The PDK used here is IHP SG13G2 with a modified .lib file: the timing, capacitance and power values were changed, while the .lef, .gds and wire RC files are unchanged. All results below are for the modified .lib, and differ from what the original PDK gives.

File: src/rtl/parking_occupancy_ctrl_if.sv
// Sensor/status bundle for parking_occupancy_ctrl: per-lane beam inputs in, event pulses and occupancy out.
interface parking_occupancy_ctrl_if #(
  parameter int unsigned LANES = 2,
  parameter int unsigned CW    = 8
);
  logic [LANES-1:0] a;
  logic [LANES-1:0] b;
  logic             clr_err;
  logic [LANES-1:0] enter;
  logic [LANES-1:0] exit;
  logic [CW-1:0]    count;
  logic             full;
  logic             empty;
  logic             ovf;
  logic             unf;

  modport master (
    output a, b, clr_err,
    input  enter, exit, count, full, empty, ovf, unf
  );

  modport slave (
    input  a, b, clr_err,
    output enter, exit, count, full, empty, ovf, unf
  );
endinterface

File: src/rtl/parking_occupancy_ctrl.sv
// Multi-lane beam-pair entry/exit classifier with a saturating shared occupancy counter.
// Optional PARK_SYNC_EN adds a 2-flop synchroniser on every sensor input (+2 cycles latency).
module parking_occupancy_ctrl #(
  parameter int unsigned LANES = 2,
  parameter int unsigned CAP   = 100,
  parameter int unsigned CW    = 8
) (
  input  logic                    clk,
  input  logic                    rst_n,
  parking_occupancy_ctrl_if.slave bus
);

  localparam int unsigned SW = CW + 4;

  localparam logic [2:0] ST_IDLE = 3'd0;
  localparam logic [2:0] ST_EN1  = 3'd1;
  localparam logic [2:0] ST_EN2  = 3'd2;
  localparam logic [2:0] ST_EN3  = 3'd3;
  localparam logic [2:0] ST_EX1  = 3'd4;
  localparam logic [2:0] ST_EX2  = 3'd5;
  localparam logic [2:0] ST_EX3  = 3'd6;

  logic [LANES-1:0] a_c;
  logic [LANES-1:0] b_c;

`ifdef PARK_SYNC_EN
  logic [LANES-1:0] a_s1_q, a_s2_q, b_s1_q, b_s2_q;

  always_ff @(posedge clk or negedge rst_n) begin
    if (!rst_n) begin
      a_s1_q <= '0;
      a_s2_q <= '0;
      b_s1_q <= '0;
      b_s2_q <= '0;
    end else begin
      a_s1_q <= bus.a;
      a_s2_q <= a_s1_q;
      b_s1_q <= bus.b;
      b_s2_q <= b_s1_q;
    end
  end

  assign a_c = a_s2_q;
  assign b_c = b_s2_q;
`else
  assign a_c = bus.a;
  assign b_c = bus.b;
`endif

  logic [2:0]       state_q [LANES];
  logic [2:0]       state_d [LANES];
  logic [LANES-1:0] enter_q, enter_d;
  logic [LANES-1:0] exit_q, exit_d;
  logic [CW-1:0]    count_q, count_d;
  logic             ovf_q, ovf_d;
  logic             unf_q, unf_d;

  // Per-lane direction FSM; EX states mirror EN states with a/b swapped.
  always_comb begin
    enter_d = '0;
    exit_d  = '0;
    for (int i = 0; i < int'(LANES); i++) begin
      state_d[i] = state_q[i];
      case (state_q[i])
        ST_IDLE: begin
          if ({a_c[i], b_c[i]} == 2'b10)      state_d[i] = ST_EN1;
          else if ({a_c[i], b_c[i]} == 2'b01) state_d[i] = ST_EX1;
        end
        ST_EN1: begin
          if ({a_c[i], b_c[i]} == 2'b11)      state_d[i] = ST_EN2;
          else if ({a_c[i], b_c[i]} != 2'b10) state_d[i] = ST_IDLE;
        end
        ST_EN2: begin
          case ({a_c[i], b_c[i]})
            2'b01:   state_d[i] = ST_EN3;
            2'b10:   state_d[i] = ST_EN1;
            2'b00:   state_d[i] = ST_IDLE;
            default: state_d[i] = ST_EN2;
          endcase
        end
        ST_EN3: begin
          case ({a_c[i], b_c[i]})
            2'b11:   state_d[i] = ST_EN2;
            2'b00: begin
              state_d[i] = ST_IDLE;
              enter_d[i] = 1'b1;
            end
            2'b10:   state_d[i] = ST_IDLE;
            default: state_d[i] = ST_EN3;
          endcase
        end
        ST_EX1: begin
          if ({a_c[i], b_c[i]} == 2'b11)      state_d[i] = ST_EX2;
          else if ({a_c[i], b_c[i]} != 2'b01) state_d[i] = ST_IDLE;
        end
        ST_EX2: begin
          case ({a_c[i], b_c[i]})
            2'b10:   state_d[i] = ST_EX3;
            2'b01:   state_d[i] = ST_EX1;
            2'b00:   state_d[i] = ST_IDLE;
            default: state_d[i] = ST_EX2;
          endcase
        end
        ST_EX3: begin
          case ({a_c[i], b_c[i]})
            2'b11:   state_d[i] = ST_EX2;
            2'b00: begin
              state_d[i] = ST_IDLE;
              exit_d[i]  = 1'b1;
            end
            2'b01:   state_d[i] = ST_IDLE;
            default: state_d[i] = ST_EX3;
          endcase
        end
        default: state_d[i] = ST_IDLE;
      endcase
    end
  end

  logic [3:0]           ne_c, nx_c;
  logic signed [SW-1:0] sum_c;

  // Net all lane events first, then clamp to [0, CAP] in widened signed arithmetic.
  always_comb begin
    ne_c = '0;
    nx_c = '0;
    for (int i = 0; i < int'(LANES); i++) begin
      ne_c = ne_c + 4'(enter_d[i]);
      nx_c = nx_c + 4'(exit_d[i]);
    end
    sum_c   = $signed(SW'(count_q)) + $signed(SW'(ne_c)) - $signed(SW'(nx_c));
    count_d = CW'(sum_c);
    ovf_d   = ovf_q & ~bus.clr_err;
    unf_d   = unf_q & ~bus.clr_err;
    if (sum_c > $signed(SW'(CAP))) begin
      count_d = CW'(CAP);
      ovf_d   = 1'b1;
    end else if (sum_c < $signed(SW'(0))) begin
      count_d = '0;
      unf_d   = 1'b1;
    end
  end

  always_ff @(posedge clk or negedge rst_n) begin
    if (!rst_n) begin
      for (int i = 0; i < int'(LANES); i++) state_q[i] <= ST_IDLE;
      enter_q <= '0;
      exit_q  <= '0;
      count_q <= '0;
      ovf_q   <= 1'b0;
      unf_q   <= 1'b0;
    end else begin
      for (int i = 0; i < int'(LANES); i++) state_q[i] <= state_d[i];
      enter_q <= enter_d;
      exit_q  <= exit_d;
      count_q <= count_d;
      ovf_q   <= ovf_d;
      unf_q   <= unf_d;
    end
  end

  assign bus.enter = enter_q;
  assign bus.exit  = exit_q;
  assign bus.count = count_q;
  assign bus.full  = (count_q == CW'(CAP));
  assign bus.empty = (count_q == '0);
  assign bus.ovf   = ovf_q;
  assign bus.unf   = unf_q;

endmodule

File: src/flat_wrapper.sv
// flat-port wrapper written by rule: the top's interface ports become plain ports
module parking_occupancy_ctrl_flat 
#(
  parameter int unsigned LANES = 2,
  parameter int unsigned CAP   = 100,
  parameter int unsigned CW    = 8
)
  (clk, rst_n, bus_a, bus_b, bus_clr_err, bus_enter, bus_exit, bus_count, bus_full, bus_empty, bus_ovf, bus_unf);
  parking_occupancy_ctrl_if #(.LANES(LANES), .CW(CW)) bus_i ();
  input  logic clk;
  input  logic rst_n;
  input wire logic [$bits(bus_i.a)-1:0] bus_a;
  input wire logic [$bits(bus_i.b)-1:0] bus_b;
  input wire logic [$bits(bus_i.clr_err)-1:0] bus_clr_err;
  output wire logic [$bits(bus_i.enter)-1:0] bus_enter;
  output wire logic [$bits(bus_i.exit)-1:0] bus_exit;
  output wire logic [$bits(bus_i.count)-1:0] bus_count;
  output wire logic [$bits(bus_i.full)-1:0] bus_full;
  output wire logic [$bits(bus_i.empty)-1:0] bus_empty;
  output wire logic [$bits(bus_i.ovf)-1:0] bus_ovf;
  output wire logic [$bits(bus_i.unf)-1:0] bus_unf;
  assign bus_i.a = bus_a;
  assign bus_i.b = bus_b;
  assign bus_i.clr_err = bus_clr_err;
  assign bus_enter = bus_i.enter;
  assign bus_exit = bus_i.exit;
  assign bus_count = bus_i.count;
  assign bus_full = bus_i.full;
  assign bus_empty = bus_i.empty;
  assign bus_ovf = bus_i.ovf;
  assign bus_unf = bus_i.unf;
  parking_occupancy_ctrl #(.LANES(LANES), .CAP(CAP), .CW(CW)) u_core (.clk(clk), .rst_n(rst_n), .bus(bus_i));
endmodule
File: config.mk
export PLATFORM = ihp-sg13g2
export DESIGN_NAME = parking_occupancy_ctrl_flat
export DESIGN_NICKNAME = d
export VERILOG_FILES = /design/src/rtl/parking_occupancy_ctrl_if.sv /design/src/rtl/parking_occupancy_ctrl.sv /design/src/flat_wrapper.sv
export SDC_FILE = /design/constraint.sdc
export NUM_CORES = 1
export LEC_CHECK = 0
export BUFFER_PORTS_ARGS = -buffer_cell sg13g2_buf_2
export CAP_MARGIN = 25
export CORE_MARGIN = 24
export CORE_UTILIZATION = 45
export CTS_BUF_LIST = sg13g2_buf_16
export DETAILED_ROUTE_END_ITERATION = 8
export LIB_FILES = /design/modified/sg13g2_stdcell_typ_1p20V_25C.lib
export PLACE_DENSITY = 0.67
export SKIP_CTS_REPAIR_TIMING = 1
export SYNTH_ARGS = -nofsm -noshare
export SYNTH_HDL_FRONTEND = slang
export SYNTH_SLANG_ARGS = --single-unit
export TNS_END_PERCENT = 20
File: constraint.sdc
create_clock -name clk -period 2.5 [get_ports clk]
set_clock_uncertainty 0.05 [all_clocks]
set_input_delay 0.375 -clock clk [delete_from_list [all_inputs] [get_ports clk]]
set_output_delay 0.375 -clock clk [all_outputs]
set_load 0.1 [all_outputs]
File: ihp-sg13g2_excerpts/config.mk
# Some lines of ihp-sg13g2/config.mk
# A value set with ?= is a default, which the design's own settings replace.
export DONT_USE_CELLS += \
sg13g2_lgcp_1 \
sg13g2_sighold \
sg13g2_slgcp_1 \
sg13g2_dfrbp_2
export IO_PLACER_V ?= Metal2
export IO_PLACER_H ?= Metal3
export CORE_MARGIN ?= 17.5
export PLACE_DENSITY ?= 0.65
export MIN_ROUTING_LAYER    ?= Metal2
export MAX_ROUTING_LAYER    ?= Metal5
File: ihp-sg13g2_excerpts/tech.lef
# Some lines of ihp-sg13g2/lef/sg13g2_tech.lef
LAYER Metal1
  TYPE ROUTING ;
  DIRECTION HORIZONTAL ;
  PITCH 0.42 ;
  WIDTH 0.16 ;
END Metal1
LAYER Metal2
  TYPE ROUTING ;
  DIRECTION VERTICAL ;
  PITCH 0.48 ;
  WIDTH 0.20 ;
END Metal2
LAYER Metal3
  TYPE ROUTING ;
  DIRECTION HORIZONTAL ;
  PITCH 0.42 ;
  WIDTH 0.20 ;
END Metal3
LAYER Metal4
  TYPE ROUTING ;
  DIRECTION VERTICAL ;
  PITCH 0.48 ;
  WIDTH 0.20 ;
END Metal4
LAYER Metal5
  TYPE ROUTING ;
  DIRECTION HORIZONTAL ;
  PITCH 0.42 ;
  WIDTH 0.20 ;
END Metal5
# Some lines of ihp-sg13g2/lef/sg13g2_stdcell.lef
SITE CoreSite
  CLASS CORE ;
  SIZE 0.48 BY 3.78 ;
END CoreSite
File: ihp-sg13g2_excerpts/setRC.tcl
# Some lines of ihp-sg13g2/setRC.tcl
# Resistance in kohm and capacitance in pF, per um of wire. Final timing uses extracted values instead.
set_layer_rc -layer Metal2 -resistance 2.53519E-03 -capacitance 1.69121E-04
set_layer_rc -layer Metal3 -resistance 1.54329E-03 -capacitance 1.82832E-04
set_layer_rc -layer Metal4 -resistance 6.31424E-04 -capacitance 1.66454E-04
set_layer_rc -layer Metal5 -resistance 6.84051E-04 -capacitance 8.57431E-05
set_wire_rc -signal -resistance 2.07259E-03 -capacitance 1.73072E-04
set_wire_rc -clock -resistance 2.48603E-03 -capacitance 1.44812E-04
File: ihp-sg13g2_excerpts/modified/cells.lib
/* modified .lib: these are not the original PDK's values */
/* Excerpt of the modified library that the flow read. Cells: for some kinds of gate, the type with
   the most instances after synthesis. It also covers part of the worst setup path after synthesis.
   Delay tables are given for some arcs of that path, cut to the rows and columns near its slews and
   loads. Further tables are examples, with their first few index points only. Everything else is
   left out. */
/* /design/modified/sg13g2_stdcell_typ_1p20V_25C.lib (modified) */
library (sg13g2_stdcell_typ_1p20V_25C) {
  delay_model : table_lookup;
  capacitive_load_unit (1,pf);
  leakage_power_unit : "1pW";
  time_unit : "1ns";
  voltage_unit : "1V";
  nom_voltage : 1.2;
  power_lut_template (POWER_7x7ds1) {
    variable_1 : input_transition_time;
    variable_2 : total_output_net_capacitance;
  }
  lu_table_template (TIMING_DELAY_7x7ds1) {
    variable_1 : input_net_transition;
    variable_2 : total_output_net_capacitance;
  }
  power_lut_template (passive_POWER_7x1ds1) {
    variable_1 : input_transition_time;
  }
  cell (sg13g2_a21oi_1) {
    area : 9.072;
    cell_leakage_power : 117.911;
    pin (Y) {
      direction : "output";
      function : "!((A1*A2)+B1)";
      max_capacitance : 0.3;
      timing () {
        related_pin : "A1";
        timing_sense : negative_unate;
        timing_type : combinational;
        cell_rise (TIMING_DELAY_7x7ds1) {
          index_1 ("0.0186, 0.0966, 0.174");
          index_2 ("0.001, 0.0234, 0.039");
          values ( \
            "0.032368, 0.123305, 0.185428", \
            "0.050127, 0.145702, 0.208117", \
            "0.0598483, 0.164532, 0.227741" \
          );
        }
      }
    }
    pin (A1) {
      direction : "input";
      capacitance : 0.00379754;
      rise_capacitance : 0.00376226;
      fall_capacitance : 0.00383282;
    }
    pin (A2) {
      direction : "input";
      capacitance : 0.00384236;
      rise_capacitance : 0.00390073;
      fall_capacitance : 0.00378398;
    }
    pin (B1) {
      direction : "input";
      capacitance : 0.00362665;
      rise_capacitance : 0.00371549;
      fall_capacitance : 0.00353782;
    }
  }
  cell (sg13g2_and3_1) {
    area : 12.7008;
    cell_leakage_power : 173.061;
    pin (X) {
      direction : "output";
      function : "(A*B*C)";
      max_capacitance : 0.3;
      timing () {
        related_pin : "A";
        timing_sense : positive_unate;
        timing_type : combinational;
        cell_rise (TIMING_DELAY_7x7ds1) {
          index_1 ("0.0186, 0.0966, 0.174");
          index_2 ("0.001, 0.0234, 0.039");
          values ( \
            "0.106981, 0.196955, 0.24927", \
            "0.144823, 0.235403, 0.288062", \
            "0.17237, 0.264777, 0.317462" \
          );
        }
      }
    }
    pin (A) {
      direction : "input";
      capacitance : 0.00240893;
      rise_capacitance : 0.00240217;
      fall_capacitance : 0.00241569;
    }
    pin (B) {
      direction : "input";
      capacitance : 0.00238869;
      rise_capacitance : 0.0024287;
      fall_capacitance : 0.00234868;
    }
    pin (C) {
      direction : "input";
      capacitance : 0.00239636;
      rise_capacitance : 0.00244778;
      fall_capacitance : 0.00234493;
    }
  }
  cell (sg13g2_buf_1) {
    area : 7.2576;
    cell_leakage_power : 217.324;
    pin (X) {
      direction : "output";
      function : "A";
      max_capacitance : 0.3;
      timing () {
        related_pin : "A";
        timing_sense : positive_unate;
        timing_type : combinational;
        cell_rise (TIMING_DELAY_7x7ds1) {
          index_1 ("0.0186, 0.0966, 0.174");
          index_2 ("0.001, 0.0234");
          values ( \
            "0.0631201, 0.14645", \
            "0.105377, 0.18952", \
            "0.131811, 0.216889" \
          );
        }
      }
    }
    pin (A) {
      direction : "input";
      capacitance : 0.00255763;
      rise_capacitance : 0.00259078;
      fall_capacitance : 0.00252448;
    }
  }
  cell (sg13g2_dfrbpq_1) {
    area : 48.9888;
    cell_leakage_power : 576.883;
    pin (Q) {
      direction : "output";
      function : "IQ";
      max_capacitance : 0.3;
      timing () {
        related_pin : "CLK";
        timing_sense : non_unate;
        timing_type : rising_edge;
        cell_fall (TIMING_DELAY_7x7ds1) {
          index_1 ("0.0186, 0.0966, 0.174");
          index_2 ("0.108, 0.18");
          values ( \
            "0.325091, 0.455471", \
            "0.355998, 0.486756", \
            "0.376658, 0.507005" \
          );
        }
      }
    }
    pin (CLK) {
      direction : "input";
      capacitance : 0.00337901;
      rise_capacitance : 0.00362261;
      fall_capacitance : 0.00309481;
      internal_power () {
        rise_power (passive_POWER_7x1ds1) {
          index_1 ("0.0186, 0.0966, 0.174");
          values ( \
            "0.0146922, 0.0141785, 0.0142136" \
          );
        }
      }
    }
    pin (D) {
      direction : "input";
      capacitance : 0.00173194;
      rise_capacitance : 0.00171963;
      fall_capacitance : 0.00174426;
    }
    pin (RESET_B) {
      direction : "input";
      capacitance : 0.00620573;
      rise_capacitance : 0.00621784;
      fall_capacitance : 0.00619562;
    }
    ff (IQ,IQN) {
      clear : "RESET_B'";
      clocked_on : "CLK";
      next_state : "D";
    }
  }
  cell (sg13g2_inv_1) {
    area : 5.4432;
    cell_leakage_power : 66.1534;
    pin (Y) {
      direction : "output";
      function : "!(A)";
      max_capacitance : 0.3;
      timing () {
        related_pin : "A";
        timing_sense : negative_unate;
        timing_type : combinational;
        cell_rise (TIMING_DELAY_7x7ds1) {
          index_1 ("0.0186, 0.0966");
          index_2 ("0.001, 0.0234, 0.039");
          values ( \
            "0.0261172, 0.107819, 0.162734", \
            "0.0505884, 0.161771, 0.218874" \
          );
        }
      }
    }
    pin (A) {
      direction : "input";
      capacitance : 0.00286745;
      rise_capacitance : 0.0029192;
      fall_capacitance : 0.00281571;
    }
  }
  cell (sg13g2_mux2_1) {
    area : 18.144;
    cell_leakage_power : 411.386;
    pin (X) {
      direction : "output";
      function : "(!S*A0)+(S*A1)";
      max_capacitance : 0.3;
      timing () {
        related_pin : "A0";
        timing_sense : positive_unate;
        timing_type : combinational;
        cell_rise (TIMING_DELAY_7x7ds1) {
          index_1 ("0.0186, 0.0966");
          index_2 ("0.001, 0.0234, 0.039");
          values ( \
            "0.0793178, 0.150218, 0.194784", \
            "0.114972, 0.186207, 0.23087" \
          );
        }
      }
    }
    pin (A0) {
      direction : "input";
      capacitance : 0.0025303;
      rise_capacitance : 0.00256894;
      fall_capacitance : 0.00249165;
    }
    pin (A1) {
      direction : "input";
      capacitance : 0.002625;
      rise_capacitance : 0.00266348;
      fall_capacitance : 0.00258651;
    }
    pin (S) {
      direction : "input";
      capacitance : 0.00459578;
      rise_capacitance : 0.0046379;
      fall_capacitance : 0.00455367;
    }
  }
  cell (sg13g2_nand2_1) {
    area : 7.2576;
    cell_leakage_power : 79.6207;
    pin (Y) {
      direction : "output";
      function : "!(A*B)";
      max_capacitance : 0.3;
    }
    pin (A) {
      direction : "input";
      capacitance : 0.00308795;
      rise_capacitance : 0.00313257;
      fall_capacitance : 0.00304332;
    }
    pin (B) {
      direction : "input";
      capacitance : 0.00318659;
      rise_capacitance : 0.00331275;
      fall_capacitance : 0.00306041;
    }
  }
  cell (sg13g2_nand2b_1) {
    area : 9.072;
    pin (Y) {
      direction : "output";
      function : "!(!A_N*B)";
      max_capacitance : 0.3;
      timing () {
        related_pin : "A_N";
        timing_sense : positive_unate;
        timing_type : combinational;
        cell_fall (TIMING_DELAY_7x7ds1) {
          index_1 ("0.0186, 0.0966");
          index_2 ("0.001, 0.0234");
          values ( \
            "0.0576383, 0.145991", \
            "0.0872695, 0.176168" \
          );
        }
      }
      timing () {
        related_pin : "B";
        timing_sense : negative_unate;
        timing_type : combinational;
        cell_fall (TIMING_DELAY_7x7ds1) {
          index_1 ("0.0186, 0.0966, 0.174");
          index_2 ("0.001, 0.0234");
          values ( \
            "0.034827, 0.121906", \
            "0.0562756, 0.154529", \
            "0.0693918, 0.182925" \
          );
        }
      }
    }
    pin (A_N) {
      direction : "input";
      capacitance : 0.00239913;
      rise_capacitance : 0.00243115;
      fall_capacitance : 0.00236712;
    }
    pin (B) {
      direction : "input";
      capacitance : 0.00323715;
      rise_capacitance : 0.00336377;
      fall_capacitance : 0.00311053;
    }
  }
  cell (sg13g2_nor2_1) {
    area : 7.2576;
    cell_leakage_power : 86.2404;
    pin (Y) {
      direction : "output";
      function : "!(A+B)";
      max_capacitance : 0.3;
      timing () {
        related_pin : "A";
        timing_sense : negative_unate;
        timing_type : combinational;
        cell_rise (TIMING_DELAY_7x7ds1) {
          index_1 ("0.174, 0.3294, 0.6408");
          index_2 ("0.001, 0.0234");
          values ( \
            "0.0776833, 0.228884", \
            "0.0932628, 0.276174", \
            "0.112041, 0.351186" \
          );
        }
      }
    }
    pin (A) {
      direction : "input";
      capacitance : 0.0035576;
      rise_capacitance : 0.00352425;
      fall_capacitance : 0.00359094;
    }
    pin (B) {
      direction : "input";
      capacitance : 0.0034153;
      rise_capacitance : 0.00350154;
      fall_capacitance : 0.00332905;
    }
  }
  cell (sg13g2_nor4_1) {
    area : 10.8864;
    pin (Y) {
      direction : "output";
      function : "!(A+B+C+D)";
      max_capacitance : 0.3;
      timing () {
        related_pin : "D";
        timing_sense : negative_unate;
        timing_type : combinational;
        cell_rise (TIMING_DELAY_7x7ds1) {
          index_1 ("0.0186, 0.0966");
          index_2 ("0.0648, 0.108");
          values ( \
            "0.81885, 1.32065", \
            "0.84586, 1.34815" \
          );
        }
      }
    }
    pin (A) {
      direction : "input";
      capacitance : 0.0034945;
      rise_capacitance : 0.00345431;
      fall_capacitance : 0.00353468;
    }
    pin (B) {
      direction : "input";
      capacitance : 0.00351351;
      rise_capacitance : 0.00350283;
      fall_capacitance : 0.00352418;
    }
    pin (C) {
      direction : "input";
      capacitance : 0.00347763;
      rise_capacitance : 0.00349382;
      fall_capacitance : 0.00346142;
    }
    pin (D) {
      direction : "input";
      capacitance : 0.00331413;
      rise_capacitance : 0.00342162;
      fall_capacitance : 0.00320665;
    }
  }
  cell (sg13g2_o21ai_1) {
    area : 9.072;
    cell_leakage_power : 145.636;
    pin (Y) {
      direction : "output";
      function : "!((A1+A2)*B1)";
      max_capacitance : 0.3;
      timing () {
        related_pin : "A1";
        timing_sense : negative_unate;
        timing_type : combinational;
        cell_rise (TIMING_DELAY_7x7ds1) {
          index_1 ("0.0186, 0.0966, 0.174");
          index_2 ("0.001, 0.0234");
          values ( \
            "0.0568153, 0.190083", \
            "0.0810461, 0.217627", \
            "0.0968014, 0.2412" \
          );
        }
      }
      internal_power () {
        related_pin : "B1";
        rise_power (POWER_7x7ds1) {
          index_1 ("0.0186, 0.0966");
          index_2 ("0.001, 0.0234, 0.039");
          values ( \
            "0.00200232, 0.00260952, 0.00260051", \
            "0.00182099, 0.00233046, 0.00237654" \
          );
        }
      }
    }
    pin (A1) {
      direction : "input";
      capacitance : 0.00428187;
      rise_capacitance : 0.00439951;
      fall_capacitance : 0.00416423;
    }
    pin (A2) {
      direction : "input";
      capacitance : 0.00424256;
      rise_capacitance : 0.00447998;
      fall_capacitance : 0.00400515;
    }
    pin (B1) {
      direction : "input";
      capacitance : 0.00407623;
      rise_capacitance : 0.00419052;
      fall_capacitance : 0.00396194;
    }
  }
  cell (sg13g2_or3_1) {
    area : 12.7008;
    cell_leakage_power : 143.869;
    pin (X) {
      direction : "output";
      function : "(A+B+C)";
      max_capacitance : 0.3;
      timing () {
        related_pin : "A";
        timing_sense : positive_unate;
        timing_type : combinational;
        cell_rise (TIMING_DELAY_7x7ds1) {
          index_1 ("0.0186, 0.0966");
          index_2 ("0.001, 0.0234, 0.039");
          values ( \
            "0.0729487, 0.149383, 0.198775", \
            "0.119149, 0.196029, 0.245376" \
          );
        }
      }
    }
    pin (A) {
      direction : "input";
      capacitance : 0.00316496;
      rise_capacitance : 0.00317787;
      fall_capacitance : 0.00315207;
    }
    pin (B) {
      direction : "input";
      capacitance : 0.00308371;
      rise_capacitance : 0.00312854;
      fall_capacitance : 0.00303887;
    }
    pin (C) {
      direction : "input";
      capacitance : 0.00293176;
      rise_capacitance : 0.00304926;
      fall_capacitance : 0.00281427;
    }
  }
  cell (sg13g2_tielo) {
    area : 7.2576;
    cell_leakage_power : 111.068;
    pin (L_LO) {
      direction : "output";
      function : "0";
    }
  }
  cell (sg13g2_xnor2_1) {
    area : 14.5152;
    cell_leakage_power : 268.778;
    pin (Y) {
      direction : "output";
      function : "!(A^B)";
      max_capacitance : 0.3;
      timing () {
        related_pin : "A";
        timing_sense : non_unate;
        timing_type : combinational;
        cell_rise (TIMING_DELAY_7x7ds1) {
          index_1 ("0.0186, 0.0966");
          index_2 ("0.001, 0.0234");
          values ( \
            "0.0500444, 0.171502", \
            "0.0753828, 0.201096" \
          );
        }
      }
      internal_power () {
        related_pin : "B";
        rise_power (POWER_7x7ds1) {
          index_1 ("0.0186, 0.0966, 0.174");
          index_2 ("0.001, 0.0234, 0.039");
          values ( \
            "0.00739783, 0.00736709, 0.00719925", \
            "0.00708425, 0.00723086, 0.00719523", \
            "0.00708944, 0.00724383, 0.00719269" \
          );
        }
      }
    }
    pin (A) {
      direction : "input";
      capacitance : 0.00713967;
      rise_capacitance : 0.00718182;
      fall_capacitance : 0.00709752;
    }
    pin (B) {
      direction : "input";
      capacitance : 0.00646215;
      rise_capacitance : 0.0064892;
      fall_capacitance : 0.0064351;
    }
  }
}
Results with the modified .lib:
=== Yosys cells after proc, flatten, opt, wreduce, memory -nomap -nowiden ===
Index checks and enable logic that the tools add are counted.

* Register bits: 20
* Latch bits: 0
* Memory bits (writable): 0
* Memory bits (read-only): 0
* Output and inout bits: 16
* Memories: 0

* Add/subtract/negate cells: 4
* Multipliers: 0
* Divide/modulo/power cells: 0
* $lt $le $gt $ge: 2
* Eq/ne operators: 29
* Shift-type cells: 0
* Muxes and demuxes: 33
* Bitwise operators: 3
* Reductions and logical operators: 11

{| class="wikitable"
|+ Operators by type and width
! kind !! number
|-
| $pmux 3 s7 || 2
|-
| $mux 3 || 12
|-
| $eq 3x3->1 const B || 6
|-
| $ne 3x1->1 const B || 6
|-
| $pmux 3 s3 || 2
|-
| $mux 8 || 2
|-
| $eq 3x2->1 const B || 4
|-
| $gt 12x8->1 const B || 1
|-
| $lt 12x1->1 const B || 1
|-
| $pmux 2 s3 || 2
|-
| $pmux 3 s2 || 2
|-
| $sub 12x5->12 || 1
|-
| $add 8x4->9 || 1
|-
| $mux 1 || 9
|-
| $eq 2x2->1 const B || 4
|-
| $eq 8x7->1 const B || 1
|-
| $logic_not 8->1 || 1
|-
| $pmux 2 s2 || 2
|-
| $reduce_or 2->1 || 4
|-
| $eq 3x1->1 const B || 2
|-
| $logic_not 3->1 || 2
|-
| $reduce_and 3->1 || 2
|-
| $add 1x1->2 || 2
|-
| $eq 2x1->1 const B || 2
|-
| other kinds (5) || 9
|}

=== Logic depth before layout (Yosys ltp) ===
* Word-level depth: 9
* Gate-level depth with buffers: 10
* Gate-level depth less buffers: 9

=== Worst setup path after synthesis ===
Ideal clock, no wire load.

* Path type: register -> output
* Start point: reg u_core.count_q[3] (netlist: u_core.bus.count[3])
* End point: out bus_empty
* Arrival: 1.982 ns
* Required time: 2.075 ns
* Path slack: 0.093 ns
* Stages on the path, launching flop included: 5
* Path buffers: 0
* Cells stage by stage: dfrbpq_1 > nor2_1 > nand2b_1 > nand2b_1 > nor4_1

* Word-level cells in the longest chain between the ends: 1

{| class="wikitable"
|+ Ends and longest elaborated chain
! what !! RTL line !! source
|-
| from (decl) || parking_occupancy_ctrl.sv:54 || <nowiki>logic [CW-1:0] count_q, count_d;</nowiki>
|-
| from (signal assigned) || parking_occupancy_ctrl.sv:156 || <nowiki>count_q <= count_d;</nowiki>
|-
| $logic_not 8->1 || parking_occupancy_ctrl.sv:166 || <nowiki>assign bus.empty = (count_q == '0);</nowiki>
|-
| to (decl) || flat_wrapper.sv:19 || <nowiki>output wire logic [$bits(bus_i.empty)-1:0] bus_empty;</nowiki>
|}

Every way passes these cells.

=== Worst setup path after layout ===
* Start point: in bus_a[0]
* End point: reg u_core.ovf_q (netlist: u_core.bus.ovf)

* Word-level cells in the longest chain between the ends: 8

{| class="wikitable"
|+ Ends and longest elaborated chain
! what !! RTL line !! source
|-
| from (decl) || flat_wrapper.sv:12 || <nowiki>input wire logic [$bits(bus_i.a)-1:0] bus_a;</nowiki>
|-
| $logic_not 2->1 || parking_occupancy_ctrl.sv:82 || <nowiki>case ({a_c[i], b_c[i]})</nowiki>
|-
| $mux 1 || parking_occupancy_ctrl.sv:82 ||
|-
| $mux 1 || parking_occupancy_ctrl.sv:64 || <nowiki>case (state_q[i])</nowiki>
|-
| named net u_core.enter_d[0] || parking_occupancy_ctrl.sv:52 || <nowiki>logic [LANES-1:0] enter_q, enter_d;</nowiki>
|-
| $add 1x1->2 || parking_occupancy_ctrl.sv:128 || <nowiki>ne_c = ne_c + 4'(enter_d[i]);</nowiki>
|-
| $add 8x4->9 || parking_occupancy_ctrl.sv:131 || <nowiki>sum_c = $signed(SW'(count_q)) + $signed(SW'(ne_c)) - $signed(SW'(nx_c));</nowiki>
|-
| $sub 12x5->12 || parking_occupancy_ctrl.sv:131 ||
|-
| $gt 12x8->1 || parking_occupancy_ctrl.sv:135 || <nowiki>if (sum_c > $signed(SW'(CAP))) begin</nowiki>
|-
| $mux 1 || parking_occupancy_ctrl.sv:135 ||
|-
| named net u_core.ovf_d || parking_occupancy_ctrl.sv:55 || <nowiki>logic ovf_q, ovf_d;</nowiki>
|-
| to (signal assigned) || parking_occupancy_ctrl.sv:157 || <nowiki>ovf_q <= ovf_d;</nowiki>
|-
| to (decl) || parking_occupancy_ctrl.sv:55 ||
|}

The timed path passes the listed nets, and every way through them passes these cells.
A chain may end at the register's enable or synchronous reset.

=== Use of the excerpt's cells after synthesis ===
{| class="wikitable"
|+ Instances and area
! library cell !! number !! area (µm²)
|-
| o21ai_1 || 20 || 181.4
|-
| dfrbpq_1 || 19 || 930.8
|-
| nand2_1 || 15 || 108.9
|-
| nor2_1 || 15 || 108.9
|-
| inv_1 || 12 || 65.3
|-
| xnor2_1 || 9 || 130.6
|-
| a21oi_1 || 9 || 81.6
|-
| nand2b_1 || 8 || 72.6
|-
| and3_1 || 6 || 76.2
|-
| or3_1 || 4 || 50.8
|-
| nor4_1 || 4 || 43.5
|-
| buf_1 || 2 || 14.5
|-
| mux2_1 || 1 || 18.1
|-
| tielo || 1 || 7.3
|-
| other types (23) || 46 || 540.5
|-
| all cells || 171 || 2431.1
|}

=== Worst setup path after synthesis, arc by arc ===
Ideal clock, no wire load.

* Path type: register -> output
* Launch clock arrival: 0.0000 ns

{| class="wikitable"
|+ Arcs
! library cell !! pins !! edges !! slew at the input (ns) !! fanout !! output load (pF) !! cell delay (ns) !! arrival at the output (ns)
|-
| dfrbpq_1 || CLK -> Q || rise -> fall || 0.0000 || 7 || 0.1228 || 0.3445 || 0.3445
|-
| nor2_1 || A -> Y || fall -> rise || 0.3080 || 3 || 0.0098 || 0.1612 || 0.5057
|-
| nand2b_1 || B -> Y || rise -> fall || 0.1390 || 3 || 0.0086 || 0.0998 || 0.6056
|-
| nand2b_1 || A_N -> Y || fall -> fall || 0.0693 || 4 || 0.0129 || 0.1242 || 0.7297
|-
| nor4_1 || D -> Y || fall -> rise || 0.0883 || 1 || 0.1000 || 1.2522 || 1.9820
|}

* Arrival: 1.9820 ns
* Required time: 2.0750 ns
* Path slack: 0.0930 ns

Results with the modified .lib:
==> run_results.csv <==
group,metric,value,unit
sta,fmax,512.9,MHz
layout,layout.cells.non_filler,200,
drt,wirelength,4749,um
floorplanning,core,0.004997,mm^2
layout,final_common_cell,"buf_2",
synth,synth_area_per_cell,14.22,um^2
synth,synthesis.instances,171,
sta,final.setup.tns,0,ns
clock_network,numCtsBuffers,5,
synth,syn_area,0.002431,mm^2
min_path,min_path_type,"flip-flop to flip-flop",
sta,whs,0.2175,ns
floorplanning,fp.dieArea,0.01476,mm^2
synth,synth_comb_area_leader,"simple AND/OR/NAND/NOR gates",
layout,multi_input_area,0.001341,mm^2
layout,drive_above_1_share,0.1800,
worst_setup_path,critPathRequiredTime,2.54,ns
synth,synthMuxAreaShare,0.007463,
drt,drtIter0Drc,95,
synth,synth_compound_area_frac,0.1589,
place,port-buffer-count,21,
job,cap_violations,0,
power,finalPower,1.573,mW
global_routing,grt_max_degree,9,
clock_network,clock_sinks,19,
global_routing,grt_use_total,0.04785,
global_routing,grt_first_pass_wirelength,7912,um
synth,seq_area_frac_synth,0.3829,
floorplanning,die_w,121.5,um
drt,vias,1298,
power,clkPwrFrac,0.229,
floorplanning,io_pins,23,
synth,synthTopCellsByArea,"dfrbpq_1 38%, o21ai_1 7.5%, xnor2_1 5.4%, nand2_1 4.5%, nor2_1 4.5%",
clock_network,htreeDepth,2,
clock_network,cts.clk_slew.worst_paths,0.03,ns
global_routing,gr-total-overflow,0,
power,switchingPower,525.3,uW
power,power_density,553.1,mW/mm^2
run_status,run_status,"completed",
layout,n_fill_cell,272,
power,p_leak,273.4,nW
worst_setup_path,worst-path-max-fanout,7,
floorplanning,n_tap_cell,0,
sta,hold_viol_final,0,
sta,min_period_over_period,0.7799,
synth,synth-xor-area-share,0.05971,
drt,post_drt_via_cell_ratio,6.490,
power,swShare,0.3339,
floorplanning,fp.dieH,121.5,um
floorplanning,core.rowCount,18,
power,irDropWorstVdd,3142,uV
synth,synth_nets,178,
sta,rsz0062_at_grt,"no",
clock_network,clockBufferDepth,2,
sta,drv_fanout,0,
power,p_comb_frac,0.310,
place,post-dp-hpwl,3688,um
synth,synth.distinct_cells,37,
place,place.gp.congestion,0.4829,
power,p_seq_frac,0.461,
sta,period_needed,1.950,ns
synth,ys.warnings.count,1,
drt,first_pass_iters,4,
synth,synth.ff_latch_count,19,
layout,layout_common_cells,"22 x buf_2, 20 x o21ai_1, 19 x dfrbpq_1",
synth,synth-simple-area-share,0.3254,
worst_setup_path,startpoint_type,"input port",
layout,antenna_cells,0,
global_routing,grt_antenna_before_repair,0,
synth,synth_top_area_frac,0.3829,
synth,yosys.area.top_type,"dfrbpq_1",
worst_setup_path,endpoint_kind,"flip-flop",
sta,relSlewSlack,0.8387,
drt,post_drt_wl_per_cell,23.75,um
clock_network,cts-root-buf,"buf_16",
sta,drv_slew,0,
drt,drc,0,
worst_setup_path,worstPathArrival,1.98,ns
floorplanning,start_util,0.4866,
clock_network,cts_tree,"built",
clock_network,clock_latency,0.18,ns
worst_setup_path,crit_type,"input port to flip-flop",
power,p_int,1.048,mW
global_routing,grt_pass1_vias,1287,
layout,final_net_count,208,
layout,area_growth,17.01,%
layout,seq_area,930.8,um^2
sta,finalSetupViolations,0,
drt,postRouteAntennaNets,0,
place,dp.cells,194,
sta,worst_pin_slew,0.4043,ns
==> final cells by class <==
| type | count | area share |
|---|---|---|
| inverter | 14 | 0.03189 |
| tie | 1 | 0.002551 |
| timing repair buffer | 28 | 0.08546 |
| sequential | 19 | 0.3272 |
| clock inverter | 1 | 0.001913 |
| clock buffer | 5 | 0.07972 |
| multi-input combinational | 132 | 0.4713 |
==> sequential cells by signal (all words and copies together) (netlist names) <==
register,flops
u_core.bus.count,7
u_core.bus.ovf,1
u_core.bus.enter,2
u_core.bus.exit,2
u_core.state_q,6
u_core.bus.unf,1
==> power by group through the flow <==
| stage | clock network, mW | registers [mW] | logic [mW] |
|---|---|---|---|
| 2_1_floorplan | 0 | 0.880 | 0.233 |
| 3_3_place_gp | 0 | 0.728 | 0.483 |
| 3_5_place_dp | 0 | 0.731 | 0.483 |
| 4_1_cts | 0.364 | 0.725 | 0.487 |
| 5_1_grt | 0.375 | 0.734 | 0.527 |
| 6_report | 0.360 | 0.726 | 0.487 |
==> final timing paths <==
kind	cells past startpoint	startpoint	endpoint	slack, ns
max	11	bus_a[0]	u_core.bus.ovf	0.55
min	2	u_core.bus.unf	u_core.bus.unf	0.22
max reg2reg	9	u_core.state_q[2]	u_core.bus.ovf	0.61
min reg2reg	2	u_core.bus.unf	u_core.bus.unf	0.22
max in group asynchronous	3	rst_n	u_core.bus.count[4]	1.40
min in group asynchronous	1	rst_n	u_core.bus.count[6]	0.42
==> kinds of logic (layout without fill, tap and decap cells) <==
group                  count (synthesis)  after routing
other                                  1              1
flip-flops                            19             19
multiplexers                           1              1
buffers and inverters                 19             48
AO/OA/AOI/OAI                         39             39
XOR/XNOR                              10             10
AND/OR/NAND/NOR                       82             82
==> synth_stat cells <==
master	number
and2_2	1
a221oi_1	1
buf_1	2
and4_1	1
nand2b_1	8
mux2_1	1
and3_1	6
a21oi_1	9
buf_2	1
nor4_2	1
o21ai_1	20
buf_4	1
or2_1	1
xnor2_1	9
inv_1	12
or3_1	4
dfrbpq_1	19
xor2_1	1
or4_2	1
inv_8	1
nand3_1	6
nor2b_1	1
a21oi_2	1
or4_1	1
nor3_2	1
a22oi_1	4
nand2_1	15
nor2_1	15
nor4_1	4
nor3_1	8
and2_1	2
nand2b_2	2
a21o_1	4
inv_2	1
buf_8	1
tielo	1
nand4_1	4
==> stage by stage <==
step	utilization	cell area [um^2]	setup slack [ns]
after global routing	0.5694	2845	0.4330
after CTS	0.5694	2845	0.5736
after global placement	0.5229	2613	0.4490
final	0.5694	2845	0.5503
after detailed placement	0.5229	2613	0.3807
after floorplan	-	2431	0.09304
==> worst max-delay path: stages <==
cell      delay [ns]
buf_2           0.11
nand2b_2        0.13
or4_2           0.33
inv_8           0.07
buf_1           0.15
nand2_1         0.09
a21oi_2         0.10
and3_1          0.19
o21ai_1         0.06
and4_1          0.18
or3_1           0.19
==> routing by layer <==
metal	vias to the layer above	track usage	share of wire	routed length, um
Metal1	670	-	-	-
Metal2	591	0.1267	0.53	2518
Metal3	37	0.07143	0.43	2061
Metal4	0	0	0.036	169
Metal5	-	0	0	0
No activity file was read; power rests on OpenSTA's default activity.
